`src/rtl/accel_host_sequencer.sv`:
```
// Initiator side of the accelerator start/ready handshake: takes one operand per job,
// sequences accel_start, waits for the result and offers it downstream; hangs raise a sticky err.
module accel_host_sequencer #(
  parameter int unsigned XW           = 16,
  parameter int unsigned RW           = 16,
  parameter int unsigned START_CYCLES = 1,
  parameter int unsigned ACK_LIMIT    = 4,
  parameter int unsigned TIMEOUT      = 255
) (
  input  logic          clk,
  input  logic          rst,
  input  logic          in_valid,
  output logic          in_ready,
  input  logic [XW-1:0] in_data,
  output logic          accel_start,
  output logic [XW-1:0] accel_x,
  input  logic          accel_ready,
  input  logic [RW-1:0] accel_result,
  output logic          out_valid,
  input  logic          out_ready,
  output logic [RW-1:0] out_data,
  output logic          err
);

  localparam int unsigned SCW = $clog2(START_CYCLES + 1);
  localparam int unsigned ACW = $clog2(ACK_LIMIT + 1);
  localparam int unsigned BCW = $clog2(TIMEOUT + 1);

  typedef enum logic [2:0] {
    S_IDLE    = 3'd0,
    S_WAITRDY = 3'd1,
    S_START   = 3'd2,
    S_ACK     = 3'd3,
    S_BUSY    = 3'd4,
    S_OUT     = 3'd5
  } state_e;

  state_e         state_q, state_d;
  logic [SCW-1:0] start_cnt_q, start_cnt_d;
  logic [ACW-1:0] ack_cnt_q, ack_cnt_d;
  logic [BCW-1:0] busy_cnt_q, busy_cnt_d;
  logic           accel_start_q, accel_start_d;
  logic [XW-1:0]  accel_x_q, accel_x_d;
  logic           out_valid_q, out_valid_d;
  logic [RW-1:0]  out_data_q, out_data_d;
  logic           err_q, err_d;

  // Next-state, counters and registered outputs
  always_comb begin
    state_d     = state_q;
    start_cnt_d = start_cnt_q;
    ack_cnt_d   = ack_cnt_q;
    busy_cnt_d  = busy_cnt_q;
    accel_x_d   = accel_x_q;
    out_valid_d = out_valid_q;
    out_data_d  = out_data_q;
    err_d       = err_q;

    case (state_q)
      S_IDLE: begin
        if (in_valid) begin
          accel_x_d = in_data;
          state_d   = accel_ready ? S_START : S_WAITRDY;
        end
      end
      S_WAITRDY: begin
        if (accel_ready) state_d = S_START;
      end
      S_START: begin
        if (start_cnt_q == SCW'(START_CYCLES - 1)) state_d = S_ACK;
        else start_cnt_d = start_cnt_q + SCW'(1);
      end
      S_ACK: begin
        // Ready may already be low on entry: the controller drops it right after sampling start
        if (!accel_ready) begin
          state_d = S_BUSY;
        end else if (ack_cnt_q == ACW'(ACK_LIMIT - 1)) begin
          err_d   = 1'b1;
          state_d = S_IDLE;
        end else begin
          ack_cnt_d = ack_cnt_q + ACW'(1);
        end
      end
      S_BUSY: begin
        if (accel_ready) begin
          out_data_d  = accel_result;
          out_valid_d = 1'b1;
          state_d     = S_OUT;
        end else if (busy_cnt_q == BCW'(TIMEOUT - 1)) begin
          err_d   = 1'b1;
          state_d = S_IDLE;
        end else begin
          busy_cnt_d = busy_cnt_q + BCW'(1);
        end
      end
      S_OUT: begin
        if (out_ready) begin
          out_valid_d = 1'b0;
          state_d     = S_IDLE;
        end
      end
      default: state_d = S_IDLE;
    endcase

    if (state_d != state_q) begin
      start_cnt_d = '0;
      ack_cnt_d   = '0;
      busy_cnt_d  = '0;
    end

    accel_start_d = (state_d == S_START);
  end

  always_ff @(posedge clk) begin
    if (rst) begin
      state_q       <= S_IDLE;
      start_cnt_q   <= '0;
      ack_cnt_q     <= '0;
      busy_cnt_q    <= '0;
      accel_start_q <= 1'b0;
      accel_x_q     <= '0;
      out_valid_q   <= 1'b0;
      out_data_q    <= '0;
      err_q         <= 1'b0;
    end else begin
      state_q       <= state_d;
      start_cnt_q   <= start_cnt_d;
      ack_cnt_q     <= ack_cnt_d;
      busy_cnt_q    <= busy_cnt_d;
      accel_start_q <= accel_start_d;
      accel_x_q     <= accel_x_d;
      out_valid_q   <= out_valid_d;
      out_data_q    <= out_data_d;
      err_q         <= err_d;
    end
  end

  assign in_ready    = (state_q == S_IDLE);
  assign accel_start = accel_start_q;
  assign accel_x     = accel_x_q;
  assign out_valid   = out_valid_q;
  assign out_data    = out_data_q;
  assign err         = err_q;

endmodule
```
`config.mk`:
```
export PLATFORM = asap7
export DESIGN_NAME = accel_host_sequencer
export DESIGN_NICKNAME = d
export VERILOG_FILES = /design/src/rtl/accel_host_sequencer.sv
export SDC_FILE = /design/constraint.sdc
export NUM_CORES = 1
export LEC_CHECK = 0
export BUFFER_PORTS_ARGS = -buffer_cell BUFx2_ASAP7_75t_R
export CAP_MARGIN = 15
export CORE_ASPECT_RATIO = 0.6
export CORE_MARGIN = 3
export CORE_UTILIZATION = 45
export CORNER = TC
export DETAILED_ROUTE_END_ITERATION = 8
export PLACE_DENSITY = 0.72
export SLEW_MARGIN = 0
export SYNTH_ARGS = -nofsm -noshare
export SYNTH_HDL_FRONTEND = slang
export SYNTH_SLANG_ARGS = --single-unit
```
`constraint.sdc`:
```
# times in ps, capacitances in fF
create_clock -name clk -period 384 [get_ports clk]
set_input_delay 76.8 -clock clk [delete_from_list [all_inputs] [get_ports clk]]
set_output_delay 76.8 -clock clk [all_outputs]
set_load 5 [all_outputs]
```
==> flow_metrics.tcl, run 1 <==
set metrics [dict create \
    cp-start-kind "flip-flop" \
    dp_slack_ps 68.7 \
    peakVddDrop_v 0.00450 \
    antenna_cells 0 \
    reg2reg_depth 5 \
    synth_top_area_share_pct 45.1 \
    maxCapViolations 0 \
    clkTransAtPathRegs_ps 26 \
    vias_per_cell 6.64 \
    cp_num_buf_inv 2 \
    post-route-drc-count 0 \
    synth_area_leaders "DFFHQNx1, OA211x2, INVx1, AO21x1, OR2x2" \
    cts_tree "built" \
    hold_depth 2 \
    gp_congestion 0.545 \
    synth_nets 285 \
    finalNetCount 353 \
    path_max_fanout 17 \
    r2r_start "state_q[1]" \
    synth_seq_area_share_pct 45.1 \
    htreeDepth 2 \
    final.setup.tns_ps 0 \
    wire_per_inst_um 2.12 \
    synthArstFlopShare_pct 0 \
    tightest_slew_ps 111 \
    finalWorstSetupSlack_ps 45.3 \
    die_y_um 12.5 \
    critPathArrivalTime_ps 262 \
    placed_cell_area_um2 37.5 \
    clk_latency_ps 57 \
    synth_cell_types 27 \
    slew_violations 0 \
    power_density_nw_per_um2 8430 \
    synth-seq-cells 49 \
    synth_common_cells "DFFHQNx1, INVx1, OA211x2" \
    cts_hold_buffers 0 \
    fmax_mhz 2950 \
    hold_violations 0 \
    drt-pass1-iter-count 4 \
    wirelength_um 768 \
    postCtsSetupBuffers 0 \
    dieArea_um2 210 \
    synth.most_common_cell "DFFHQNx1" \
    syn_inst 248 \
    r2r-end "busy_cnt_q[7]" \
    ys_warn_count 1 \
    min_period_over_period_pct 88.2 \
    cp_slowest_cell "DFFHQNx1" \
    reg2reg_slack_ps 73 \
    drtIter0Drc 109 \
    io_buffers 72 \
    grt_pass1_wl_um 1120 \
    io_pins 73 \
    finalCriticalPeriod_ps 339 \
    ant_nets 0 \
    core_um2 67.1 \
    syn_to_final_growth_pct 20.6 \
    relSlewSlack_pct 65.3 \
    syn_area_um2 31.7 \
    rsz0062_at_grt "no" \
    avgSynthCellArea_um2 0.128 \
    whs_endpoint "err" \
    crit_path_end_kind "output pin" \
    cts.path.max_buffers 2 \
    synth_top_area_cell "DFFHQNx1" \
    vias 2409 \
    grt_max_degree 37 \
    hp-start "rst" \
    outcome "finished, final reports clean" \
    setup_violations 0 \
    grt.total_usage_pct 4.25 \
    cp_cell_sequence "AND3x1 -> BUFx3 -> BUFx2" \
    start_util_pct 47.3 \
    whs_ps 32.9 \
    cts_buffers 5 \
    hold_class "input pin to flip-flop" \
    synthFlopType "DFFHQNx1" \
    overflow 0 \
    worst_clock_skew_ps 3.26 \
    row_count 23 \
    cts.sinks 49 \
    slowest_delay_ps 86 \
    drive_above_1_share_pct 51.7 \
    post-route-cell-area_um2 38.2 \
    die_x_um 16.8 \
    p_leak_nw 36.6 \
    cts-resized-gates 0 \
    crit_type "flip-flop to output pin" \
    grt_pass1_vias 2145 \
    worstPathRequired_ps 307 \
    cts-root-buf "BUFx4" \
    dp_hpwl_um 603 \
    path_delay_family "flip-flops" \
]
[cell type report]
type                    instances  area [um2]
repair buffers                 77        5.69
inverters                      46        2.01
multi-input cells             137        14.1
clock buffers                   7       0.700
fillers                       338        28.8
flip-flops and latches         49        14.3
clock inverters                 1      0.0729
well taps                      46        1.34
[per-layer routing]
metal / vias up / track usage [%] / wire length [um]
M7: - / 0 / 0
M6: 0 / 0 / 0
M5: 0 / 2.30 / 72
M4: 43 / 3.61 / 127
M3: 153 / 5.83 / 257
M2: 1232 / 9.50 / 310
M1: 981 / - / -
[how the worst max path moves through the flow]
stage,start,end,cells past startpoint
after floorplan,accel_ready,busy_cnt_q[7],6
after global placement,accel_ready,busy_cnt_q[7],5
after detailed placement,accel_ready,busy_cnt_q[7],5
after CTS,state_q[2],in_ready,3
after global routing,state_q[2],in_ready,3
final,state_q[2],in_ready,3
[power by group]
| group | switching [W] | internal [W] | leakage, nW |
|---|---|---|---|
| sequential | 0.00000334 | 0.000163 | 10.9 |
| combinational | 0.0000428 | 0.0000344 | 24.8 |
| clock | 0.0000469 | 0.0000321 | 0.878 |
[registers in the layout, indices dropped and copies added (netlist names)]
| name | count |
|---|---|
| accel_start | 1 |
| accel_x | 16 |
| ack_cnt_q | 3 |
| busy_cnt_q | 8 |
| err | 1 |
| out_data | 16 |
| out_valid | 1 |
| state_q | 3 |
[layout by cell type (no fill, tap or decap)]
| cell type | synthesis | final |
|---|---|---|
| OAI21x1 | 1 | 1 |
| AOI22x1 | 1 | 1 |
| OR3x1 | 9 | 9 |
| AND4x2 | 8 | 8 |
| DFFHQNx1 | 49 | 49 |
| AND2x2 | 2 | 2 |
| NOR2x1 | 2 | 2 |
| BUFx3 | 2 | 5 |
| OR4x1 | 4 | 4 |
| BUFx2 | 13 | 73 |
| BUFx4f | 0 | 1 |
| BUFx4 | 0 | 5 |
| OA21x2 | 8 | 8 |
| INVx3 | 0 | 1 |
| AND3x2 | 4 | 4 |
| XOR2x2 | 2 | 2 |
| AND3x1 | 6 | 6 |
| AO21x1 | 21 | 21 |
| AO32x1 | 1 | 1 |
| OA211x2 | 35 | 35 |
| OA222x2 | 1 | 1 |
| OR2x2 | 18 | 18 |
| AOI211x1 | 1 | 1 |
| INVx1 | 46 | 46 |
| NAND2x1 | 8 | 8 |
| OR5x1 | 2 | 2 |
| AO221x1 | 1 | 1 |
| XNOR2x2 | 1 | 1 |
| AOI21x1 | 1 | 1 |
[through the flow]
step | utilization (%) | std cells | total power [W]
floorplan | - | 248 | 0.000231
global placement | 55.8 | 355 | 0.000250
detailed placement | 55.8 | 355 | 0.000250
CTS | 57.0 | 363 | 0.000325
global route | 57.0 | 363 | 0.000332
finish | 57.0 | 363 | 0.000322
[logic make-up (layout without fill, tap and decap cells)]
| logic type | after synthesis | in the layout | share of synthesized area (%) |
|---|---|---|---|
| compound gates | 71 | 71 | 24.4 |
| simple gates | 63 | 63 | 18.7 |
| buf+inv | 62 | 131 | 10.3 |
| flops | 49 | 49 | 45.1 |
| xor+xnor | 3 | 3 | 1.52 |
Power figures use the tool's default switching activity.
==> run 2, diff against run 1 <==
Settings changed: RECOVER_POWER set to 50, REMOVE_ABC_BUFFERS set to 1.
==> run 2 against run 1 <==
Fmax grew 5.4%. Global-route usage grew 0.24 points. Via count grew 1.8%. Clock power grew 33%. Die area is the same. Critical path depth shrank 1. Register-to-register slack lost 4 ps. Cell area grew 0.69%. Combinational power shrank 2%. Utilization grew 0.39 points. Non-clock buffer count shrank 1. Sequential power is essentially flat. Critical path type unchanged. Critical endpoint unchanged. Highest routed layer unchanged.
==> flow_metrics.tcl, run 2 (synthesis results as in run 1) <==
set metrics [dict create \
    p_leak_nw 37.0 \
    utilization_pct 57.4 \
    drtIter0Drc 95 \
    wire_per_inst_um 2.21 \
    dp_hpwl_um 625 \
    antenna_cells 0 \
    die_x_um 16.8 \
    drt-pass1-iter-count 4 \
    ant_nets 0 \
    m4_length_um 152 \
    m2Wirelength_um 314 \
    relSlewSlack_pct 65.1 \
    cp_num_buf_inv 1 \
    vias_per_cell 6.78 \
    cts.path.max_buffers 2 \
    cp_cell_sequence "AND3x1 -> BUFx2" \
    clk_latency_ps 58 \
    crit_path_end_kind "output pin" \
    dp_cells 354 \
    fmax_mhz 3110 \
    grt_pass1_wl_um 1190 \
    vias 2453 \
    hold_class "input pin to flip-flop" \
    crit_type "flip-flop to output pin" \
    fill_cells 362 \
    cts.sinks 49 \
    tightest_slew_ps 112 \
    drive_above_1_share_pct 51.6 \
    overflow 0 \
    finalNetCount 352 \
    min_period_over_period_pct 83.7 \
    post-route-drc-count 0 \
    clkTransAtPathRegs_ps 27 \
    io_pins 73 \
    dieArea_um2 210 \
    wirelength_um 799 \
    syn_to_final_growth_pct 21.4 \
    io_buffers 72 \
    path_delay_family "flip-flops" \
    cp-start-kind "flip-flop" \
    finalWorstSetupSlack_ps 62.6 \
    grt.total_usage_pct 4.49 \
    grt_pass1_vias 2227 \
    critPathArrivalTime_ps 245 \
    peakVddDrop_v 0.00438 \
    postCtsSetupBuffers 0 \
    die_y_um 12.5 \
    outcome "finished, final reports clean" \
    core_um2 67.1 \
    path_max_fanout 10 \
    cp_slowest_cell "DFFHQNx1" \
    dr_wl_m3_um 271 \
    worst_clock_skew_ps 3.73 \
    gp_congestion 0.549 \
    htreeDepth 2 \
    dp_slack_ps 67.5 \
    cts-resized-gates 0 \
    grt_max_degree 37 \
    final.setup.tns_ps 0 \
    slew_violations 0 \
    rsz0062_at_grt "no" \
    slowest_delay_ps 87 \
    cts-root-buf "BUFx4" \
    row_count 23 \
    setup_violations 0 \
    worstPathRequired_ps 307 \
    maxCapViolations 0 \
    finalCriticalPeriod_ps 321 \
    final_common_cell "BUFx2" \
    start_util_pct 47.3 \
    cts_hold_buffers 0 \
    hold_violations 0 \
    cts_tree "built" \
    power_density_nw_per_um2 9030 \
    layout.cells.non_filler 362 \
    cts_buffers 5 \
    final_cell_mix "BUFx2, DFFHQNx1, INVx1, OA211x2, AO21x1" \
]
-- run 2: metrics by stage --
stage,hold slack [ps],cell area (um2),total power (W)
global route,29.5,38.5,0.000358
global placement,65.0,37.4,0.000249
CTS,31.6,38.5,0.000350
detailed placement,67.0,37.4,0.000250
floorplan,62.7,30.4,0.000226
finish,32.8,38.5,0.000347
-- run 2: layout make-up --
type                    count  area [um2]  area share, %
well taps                  46        1.34           3.48
clock inverters             1      0.0729          0.189
multi-input cells         137        14.1           36.7
inverters                  46        2.01           5.23
repair buffers             76        5.58           14.5
flip-flops and latches     49        14.3           37.1
clock buffers               7        1.06           2.77
-- run 2: worst register-to-register path: stages (launching register included) --
cell	delay (ps)
DFFHQNx1	90
INVx1	23
OR5x1	76
OR4x1	52
XOR2x2	37
AND3x2	27
-- run 2: power breakdown --
group	internal, W	switching [W]
registers	0.000163	0.00000431
logic	0.0000338	0.0000420
clock network	0.0000554	0.0000494
total	0.000252	0.0000957
-- run 2: final timing paths --
path	startpoint	end	slack (ps)	depth (start not counted)
min	rst	err	33	2
max	state_q[2]	in_ready	63	2
min reg2reg	ack_cnt_q[2]	ack_cnt_q[2]	66	2
max reg2reg	state_q[0]	busy_cnt_q[7]	69	5
-- run 2: routing by layer --
layer	GRT usage (%)	vias up	share of wire, %
M1	-	979	-
M2	9.69	1258	39
M3	6.44	177	34
M4	4.24	39	19
M5	2.02	0	7.6
M6	0	0	0
M7	0	-	0
==> run 3, diff against run 2 <==
Clock period 384 ps to 300 ps, I/O delays scaled along.
==> run 3 against run 2 <==
Via count up 0.53%. Global-route usage up 0.086 points. Cell area up 0.98%. Sequential share of layout area down 0.36 points. Setup slack worse by 52 ps. Clock skew down 0.64 ps. Count of clock-buffer cells in the layout unchanged. Wire length up 1.8%. Clock power about the same. Critical path type is now flip-flop to flip-flop. Largest cell class unchanged.
==> flow_metrics.tcl, run 3 (synthesis results as in run 1) <==
set metrics [dict create \
    path_delay_family "simple AND/OR/NAND/NOR gates" \
    rsz0062_at_grt "no" \
    whs_ps 17.9 \
    htreeDepth 2 \
    layout.area.seq_um2 14.3 \
    die_x_um 16.8 \
    vias 2466 \
    drive_above_1_share_pct 53.3 \
    start_util_pct 47.3 \
    grt.total_usage_pct 4.58 \
    finalPower_w 0.000415 \
    grt_pass1_vias 2301 \
    io_pins 73 \
    cts.path.max_buffers 2 \
    cp-start-kind "flip-flop" \
    cts-root-buf "BUFx4" \
    fmax_mhz 3460 \
    io_buffers 72 \
    cp_cell_sequence "OR4x1 -> OR5x1 -> AO221x1 -> OR3x2 -> AND4x2" \
    path_max_fanout 11 \
    postCtsSetupBuffers 0 \
    hold_violations 0 \
    wirelength_um 813 \
    dp_hpwl_um 648 \
    grt_max_degree 37 \
    min_period_over_period_pct 96.3 \
    utilization_pct 58.0 \
    clk_latency_ps 57 \
    relSlewSlack_pct 65.5 \
    ant_nets 0 \
    wire_per_inst_um 2.20 \
    slowest_delay_ps 64 \
    setup_violations 0 \
    fill_cells 373 \
    tightest_slew_ps 111 \
    crit_path_end_kind "flip-flop" \
    p_leak_nw 37.8 \
    antenna_cells 0 \
    syn_to_final_growth_pct 22.6 \
    critPathArrivalTime_ps 344 \
    finalCriticalPeriod_ps 289 \
    post-route-drc-count 0 \
    cp_slowest_cell "DFFHQNx1" \
    die_y_um 12.5 \
    cts_tree "built" \
    drtIter0Drc 54 \
    finalWorstSetupSlack_ps 11.0 \
    maxCapViolations 0 \
    final_cell_mix "BUFx2, DFFHQNx1, INVx1, OA211x2, AO21x1" \
    cts.sinks 49 \
    clkTransAtPathRegs_ps 26 \
    finalNetCount 359 \
    worst_clock_skew_ps 3.08 \
    worstPathRequired_ps 355 \
    drt-pass1-iter-count 4 \
    cts_hold_buffers 0 \
    overflow 0 \
    cp_num_buf_inv 0 \
    outcome "finished, final reports clean" \
    gp_congestion 0.544 \
    cts_buffers 5 \
    row_count 23 \
    vias_per_cell 6.68 \
    grt_pass1_wl_um 1220 \
    final_common_cell "BUFx2" \
    power_density_nw_per_um2 10700 \
    core_um2 67.1 \
    dieArea_um2 210 \
    peakVddDrop_v 0.00690 \
    multi_input_area_um2 14.3 \
    hold_class "input pin to flip-flop" \
    slew_violations 0 \
    dp_slack_ps 7.93 \
    crit_type "flip-flop to flip-flop" \
]
## run 3: cell types whose count changed in the layout (fill, tap and decap cells not counted)
cell | before | now
OR3x2 | 0 | 1
AND3x4 | 0 | 1
BUFx24 | 1 | 0
BUFx2 | 73 | 74
AND3x1 | 6 | 5
BUFx3 | 3 | 10
OR3x1 | 9 | 8
## run 3: final cells by class
type	instances	share of cell area, %
clock inverters	1	0.188
multi-input cells	137	36.7
repair buffers	83	15.9
well taps	46	3.45
flip-flops and latches	49	36.8
clock buffers	7	1.80
inverters	46	5.18
## run 3: stage by stage
stage	setup TNS [ps]	cell area (um2)	instances
after floorplan	-44.8	30.4	232
after global routing	0	38.9	369
after CTS	0	38.8	369
after detailed placement	0	38.0	361
final	0	38.9	369
after global placement	0	38.0	361
## run 3: report_power, final
part           leakage (nW)  internal, W  total (W)  switching (W)
clock network         0.878    0.0000411   0.000102      0.0000606
registers              10.9     0.000208   0.000211     0.00000333
logic                  26.0    0.0000455   0.000102      0.0000567
total                  37.8     0.000295   0.000415       0.000121
## run 3: worst paths after layout
kind / start / depth (start not counted) / endpoint / slack, ps
max: busy_cnt_q[3] / 5 / ack_cnt_q[2] / 11
min: rst / 2 / err / 18
max reg2reg: busy_cnt_q[3] / 5 / ack_cnt_q[2] / 11
min reg2reg: ack_cnt_q[2] / 2 / ack_cnt_q[2] / 68
## run 3: what timing repair did
item                       CTS  global route
gates resized for setup      1             2
setup endpoints to repair    1            12
hold endpoints to repair     0             0
## run 3: routing by layer
metal  wire length (um)  GRT usage, %  vias up
M2                  336          10.6     1265
M5                   67          2.14        0
M3                  262          6.19      168
M4                  147          3.89       40
M1                    -             -      993
M6                    0             0        0
M7                    0             0        -
